==> src/rtl/pc_gen.sv <==
// Program counter generator: selects the next PC from sequential/jump/trap sources,
// buffers a redirect that arrives during a stall, and flags misaligned targets.
module pc_gen #(
  parameter int unsigned     XLEN      = 32,
  parameter logic [XLEN-1:0] RESET_VEC = '0,
  parameter bit              VECTORED  = 1'b1,
  parameter int unsigned     CAUSE_W   = 5
) (
  input  logic               CLK,
  input  logic               RST,
  input  logic               PC_WRITE,
  input  logic [2:0]         PC_SOURCE,
  input  logic [XLEN-1:0]    JALR,
  input  logic [XLEN-1:0]    BRANCH,
  input  logic [XLEN-1:0]    JAL,
  input  logic [XLEN-1:0]    MTVEC,
  input  logic [XLEN-1:0]    MEPC,
  input  logic               INTR_TAKEN,
  input  logic [CAUSE_W-1:0] CAUSE,
  output logic [XLEN-1:0]    PC,
  output logic [XLEN-1:0]    PC_PLUS4,
  output logic               MISALIGN,
  output logic               REDIRECT_PEND
);

  logic [XLEN-1:0] pc_q, pc_d;
  logic [XLEN-1:0] pend_addr_q, pend_addr_d;
  logic            pend_valid_q, pend_valid_d;
  logic            misalign_q;

  logic [XLEN-1:0] target;
  logic [XLEN-1:0] mtvec_base;
  logic            is_redirect;
  logic            is_misaligned;

  assign mtvec_base = {MTVEC[XLEN-1:2], 2'b00};
  assign PC_PLUS4   = pc_q + XLEN'(4);

  always_comb begin
    target = pc_q;
    unique case (PC_SOURCE)
      3'd1: target = {JALR[XLEN-1:1], 1'b0};
      3'd2: target = BRANCH;
      3'd3: target = JAL;
      3'd4: begin
        if (VECTORED && (MTVEC[1:0] == 2'b01) && INTR_TAKEN) begin
          target = mtvec_base + (XLEN'(CAUSE) << 2);
        end else begin
          target = mtvec_base;
        end
      end
      3'd5: target = MEPC;
      default: target = pc_q;
    endcase
  end

  assign is_redirect   = (PC_SOURCE >= 3'd1) && (PC_SOURCE <= 3'd5);
  // Only jump/branch targets can be misaligned; trap vectors and MEPC are trusted.
  assign is_misaligned = (PC_SOURCE >= 3'd1) && (PC_SOURCE <= 3'd3) && (target[1:0] != 2'b00);

  always_comb begin
    pc_d         = pc_q;
    pend_addr_d  = pend_addr_q;
    pend_valid_d = pend_valid_q;
    if (is_misaligned) begin
      // Hold everything; the flag alone reports the fault.
    end else if (PC_WRITE) begin
      if (is_redirect) begin
        pc_d         = target;
        pend_valid_d = 1'b0;
      end else if (PC_SOURCE == 3'd0) begin
        pc_d         = pend_valid_q ? pend_addr_q : PC_PLUS4;
        pend_valid_d = 1'b0;
      end
    end else if (is_redirect) begin
      pend_addr_d  = target;
      pend_valid_d = 1'b1;
    end
  end

  always_ff @(posedge CLK) begin
    if (RST) begin
      pc_q         <= RESET_VEC;
      pend_addr_q  <= '0;
      pend_valid_q <= 1'b0;
      misalign_q   <= 1'b0;
    end else begin
      pc_q         <= pc_d;
      pend_addr_q  <= pend_addr_d;
      pend_valid_q <= pend_valid_d;
      misalign_q   <= is_misaligned;
    end
  end

  assign PC            = pc_q;
  assign MISALIGN      = misalign_q;
  assign REDIRECT_PEND = pend_valid_q;

endmodule

==> config.mk <==
export PLATFORM = asap7
export DESIGN_NAME = pc_gen
export DESIGN_NICKNAME = d
export VERILOG_FILES = /design/src/rtl/pc_gen.sv
export SDC_FILE = /design/constraint.sdc
export NUM_CORES = 1
export LEC_CHECK = 0
export BUFFER_PORTS_ARGS = -buffer_cell BUFx4_ASAP7_75t_R
export CAP_MARGIN = 20
export CORE_ASPECT_RATIO = 1.25
export CORE_MARGIN = 3
export CORE_UTILIZATION = 52
export CORNER = BC
export DETAILED_ROUTE_END_ITERATION = 16
export PLACE_DENSITY = 0.9
export SLEW_MARGIN = 5
export SYNTH_ARGS = -nofsm -noshare
export SYNTH_HDL_FRONTEND = slang
export SYNTH_SLANG_ARGS = --single-unit
export TNS_END_PERCENT = 1
==> constraint.sdc <==
# times in ps, capacitances in fF
create_clock -name CLK -period 345 [get_ports CLK]
set_input_delay 69 -clock CLK [delete_from_list [all_inputs] [get_ports CLK]]
set_output_delay 69 -clock CLK [all_outputs]
set_load 3 [all_outputs]
==> results.ini <==
[status]
status=complete, but fails checks
violations=negative setup slack

[floorplanning]
fp.dieW_um=17.32
coreArea_um2=155.4
row_count=51
io_pins=238
fp.dieH_um=20.16
dieArea_um2=349.2
initial_core_util_pct=53.64

[sta]
finClkSkew_ps=3.300
report.final.slew_viol_count=0
hold_viol=0
rsz0062_at_grt=true
fmax_mhz=2879
fin_crit_sh_pct=100.7
period_needed_ps=347.3
setup_viol=3
worst_pin_slew_ps=129.0
fin_ws_ps=-2.333
tns_ps=-3.805
max_slew_margin_pct=59.69

[yosys]
synth_commonest_cells=DFFHQNx1, INVx1, BUFx2
netlist_area_um2=83.35
syn-instance-count=663
synth_cell_types=37
syn_nets=836
synth_top_cell_by_area=DFFHQNx1
yosysWarnings=1
async_flop_share_pct=0
ys.flop_type=DFFHQNx1
ys_ff_latch=66
synth_area_leaders=DFFHQNx1, AOI221x1, XNOR2x2, OA211x2, NAND2x1
avgSynthCellArea_um2=0.1257
seq_area_frac_synth_pct=23.09
yosys.area.top_type_share_pct=23.09
yosysMostFrequentCell=DFFHQNx1

[worst_setup_path]
max_stage_delay_ps=42
crit_path_max_fanout=4
cp_cell_sequence=OR5x1, BUFx3, OR4x1, OR4x1, OR3x1, XNOR2x2, BUFx6f
critical_path_class=reg -> out
end_kind=primary output
cp_slowest_cell=OR5x1
required_ps=276
crit_top_cell=OR4x1
cp_data_arrival_time_ps=278
cp-start-kind=register
r2r_slack_ps=80

[placed_design]
dp_hpwl_um=2509
io_buffers=236
place_area_um2=108.5
routabilityCongestion=0.5864

[cells_and_area]
diodes=0
nets=1058
fin_area_um2=111.1
drive_gt1_share_pct=50.11
n_fill_cell=759
syn_to_final_growth_pct=33.25

[power]
p_clk_share_pct=22.9
p_per_area_mw_per_mm2=9135
ir_worst_vdd_mv=5.971
p_sw_mw=0.3297
power.leakage_nw=70.72
netSwitchingFraction_pct=32.50
p_seq_share_pct=35.2
comb_power_share_pct=41.9
power.internal_mw=0.6848

[global_routing]
grt_pass1_vias=7585
grt_max_degree=45
grt_pass1_wl_um=4316
track_usage_pct=9.793
grt-ovfl-total=0

[cts]
root_buffer=BUFx4
holdBufCountCts=0
clock_sinks=66
path_clk_slew_ps=16
htreeDepth=3
clkLatencyLatePin_ps=47
cts_buffers=9
cts_tree=done
cts_buffer_depth=2

[flow_run]
cap_violations=0

[worst_hold_path]
min_path_type=reg -> reg

[detailed_routing]
wl_um=2965
antenna_left=0
routed_via_density=8.104
remaining_drc_errors=0
dr_total_vias=8039
drtIter0Drc=203
wire_per_inst_um=2.989
detail_route.first_pass.iterations=4

==> metal layers <==
metal	GRT usage [%]	routed length [µm]
M4	8.499	625
M7	0	0
M5	5.504	270
M6	0	0
M3	18.59	1326
M2	15.95	743
==> layout by cell type, fill, tap and decap left out, types with 2 or more instances in the layout <==
cell      instances
BUFx3            24
XNOR2x1           2
AOI221x1         28
BUFx2             2
NOR2x1            8
AO221x1          16
AND4x1           16
NOR3x1            3
XNOR2x2          28
OAI21x1          12
INVx1            64
AND3x1           25
OA211x2          36
OA21x2           30
AOI21x1          27
AO222x2           8
AND5x1            5
BUFx4           241
AOI211x1         13
XOR2x2           14
OR3x1            22
AO31x2            3
AO32x1           29
BUFx12            2
BUFx6f            3
OR5x1             5
DFFHQNx2          2
OR2x2            13
NAND2x1          41
OR4x1             9
AO21x1           39
DFFHQNx1         64
BUFx4f            6
AO22x1            3
AOI22x1          11
AND2x2           29
==> worst paths after layout <==
| check | from | to | depth (start not counted) |
|---|---|---|---|
| min | pend_addr_q[5] | pend_addr_q[5] | 1 |
| min reg2reg | pend_addr_q[5] | pend_addr_q[5] | 1 |
| max | PC[6] | PC_PLUS4[20] | 7 |
| max reg2reg | PC[6] | PC[12] | 9 |
==> cells by family (layout without fill, tap and decap cells) <==
| logic type | count (synthesis) | count (layout) | share of synthesized area, % |
|---|---|---|---|
| buf+inv | 115 | 342 | 7.854 |
| simple gates | 178 | 178 | 19.82 |
| xor+xnor | 44 | 44 | 8.501 |
| compound gates | 258 | 258 | 40.34 |
| fa+ha+maj | 2 | 2 | 0.4023 |
| flops | 66 | 66 | 23.09 |
==> sequential cells by signal, indices dropped and copies added (netlist names) <==
signal / cells
PC: 32
pend_addr_q: 32
MISALIGN: 1
REDIRECT_PEND: 1
==> metrics by stage <==
step	hold slack [ps]	setup slack [ps]	utilization, %	power, mW	cells
after floorplan	38.37	45.68	-	0.6243	663
after global placement	39.76	22.52	69.84	0.7816	970
after detailed placement	40.71	18.68	69.84	0.7880	970
after CTS	41.30	-0.5992	71.44	1.012	992
after global routing	42.49	-10.02	71.47	1.037	992
final	41.65	-2.333	71.47	1.015	992
==> timing repair <==
item / 4_1_cts / 5_1_grt
gates resized for setup: 5 / 3
cloned: 0 / 0
pin swaps: 7 / 2
endpoints found under the hold margin: 0 / 0
setup buffers: 6 / 0
setup endpoints to repair: 9 / 11
==> cell type report <==
cell class / instances / area (µm²) / share of cell area (%)
Tap cell: 102 / 2.974 / 2.678
Clock buffer: 16 / 1.881 / 1.693
Inverter: 64 / 2.799 / 2.520
Sequential cell: 66 / 19.27 / 17.35
Multi-Input combinational cell: 482 / 57.58 / 51.84
Timing Repair Buffer: 262 / 26.56 / 23.92
==> critical path, delay by kind of cell, from the launching register on <==
kind                      cells  cell delay, ps
and+or+nand+nor               4             136
DFF                           1              39
buffers and inverters         2              32
xor gates and xnor gates      1              23
==> power groups by stage <==
stage | clock, mW | combinational [mW] | sequential [mW]
after floorplan | 0 | 0.262 | 0.362
after global routing | 0.238 | 0.440 | 0.359
after detailed placement | 0 | 0.421 | 0.367
final | 0.232 | 0.425 | 0.357
after global placement | 0 | 0.416 | 0.366
after CTS | 0.230 | 0.425 | 0.357
Power figures use the tool's default switching activity.
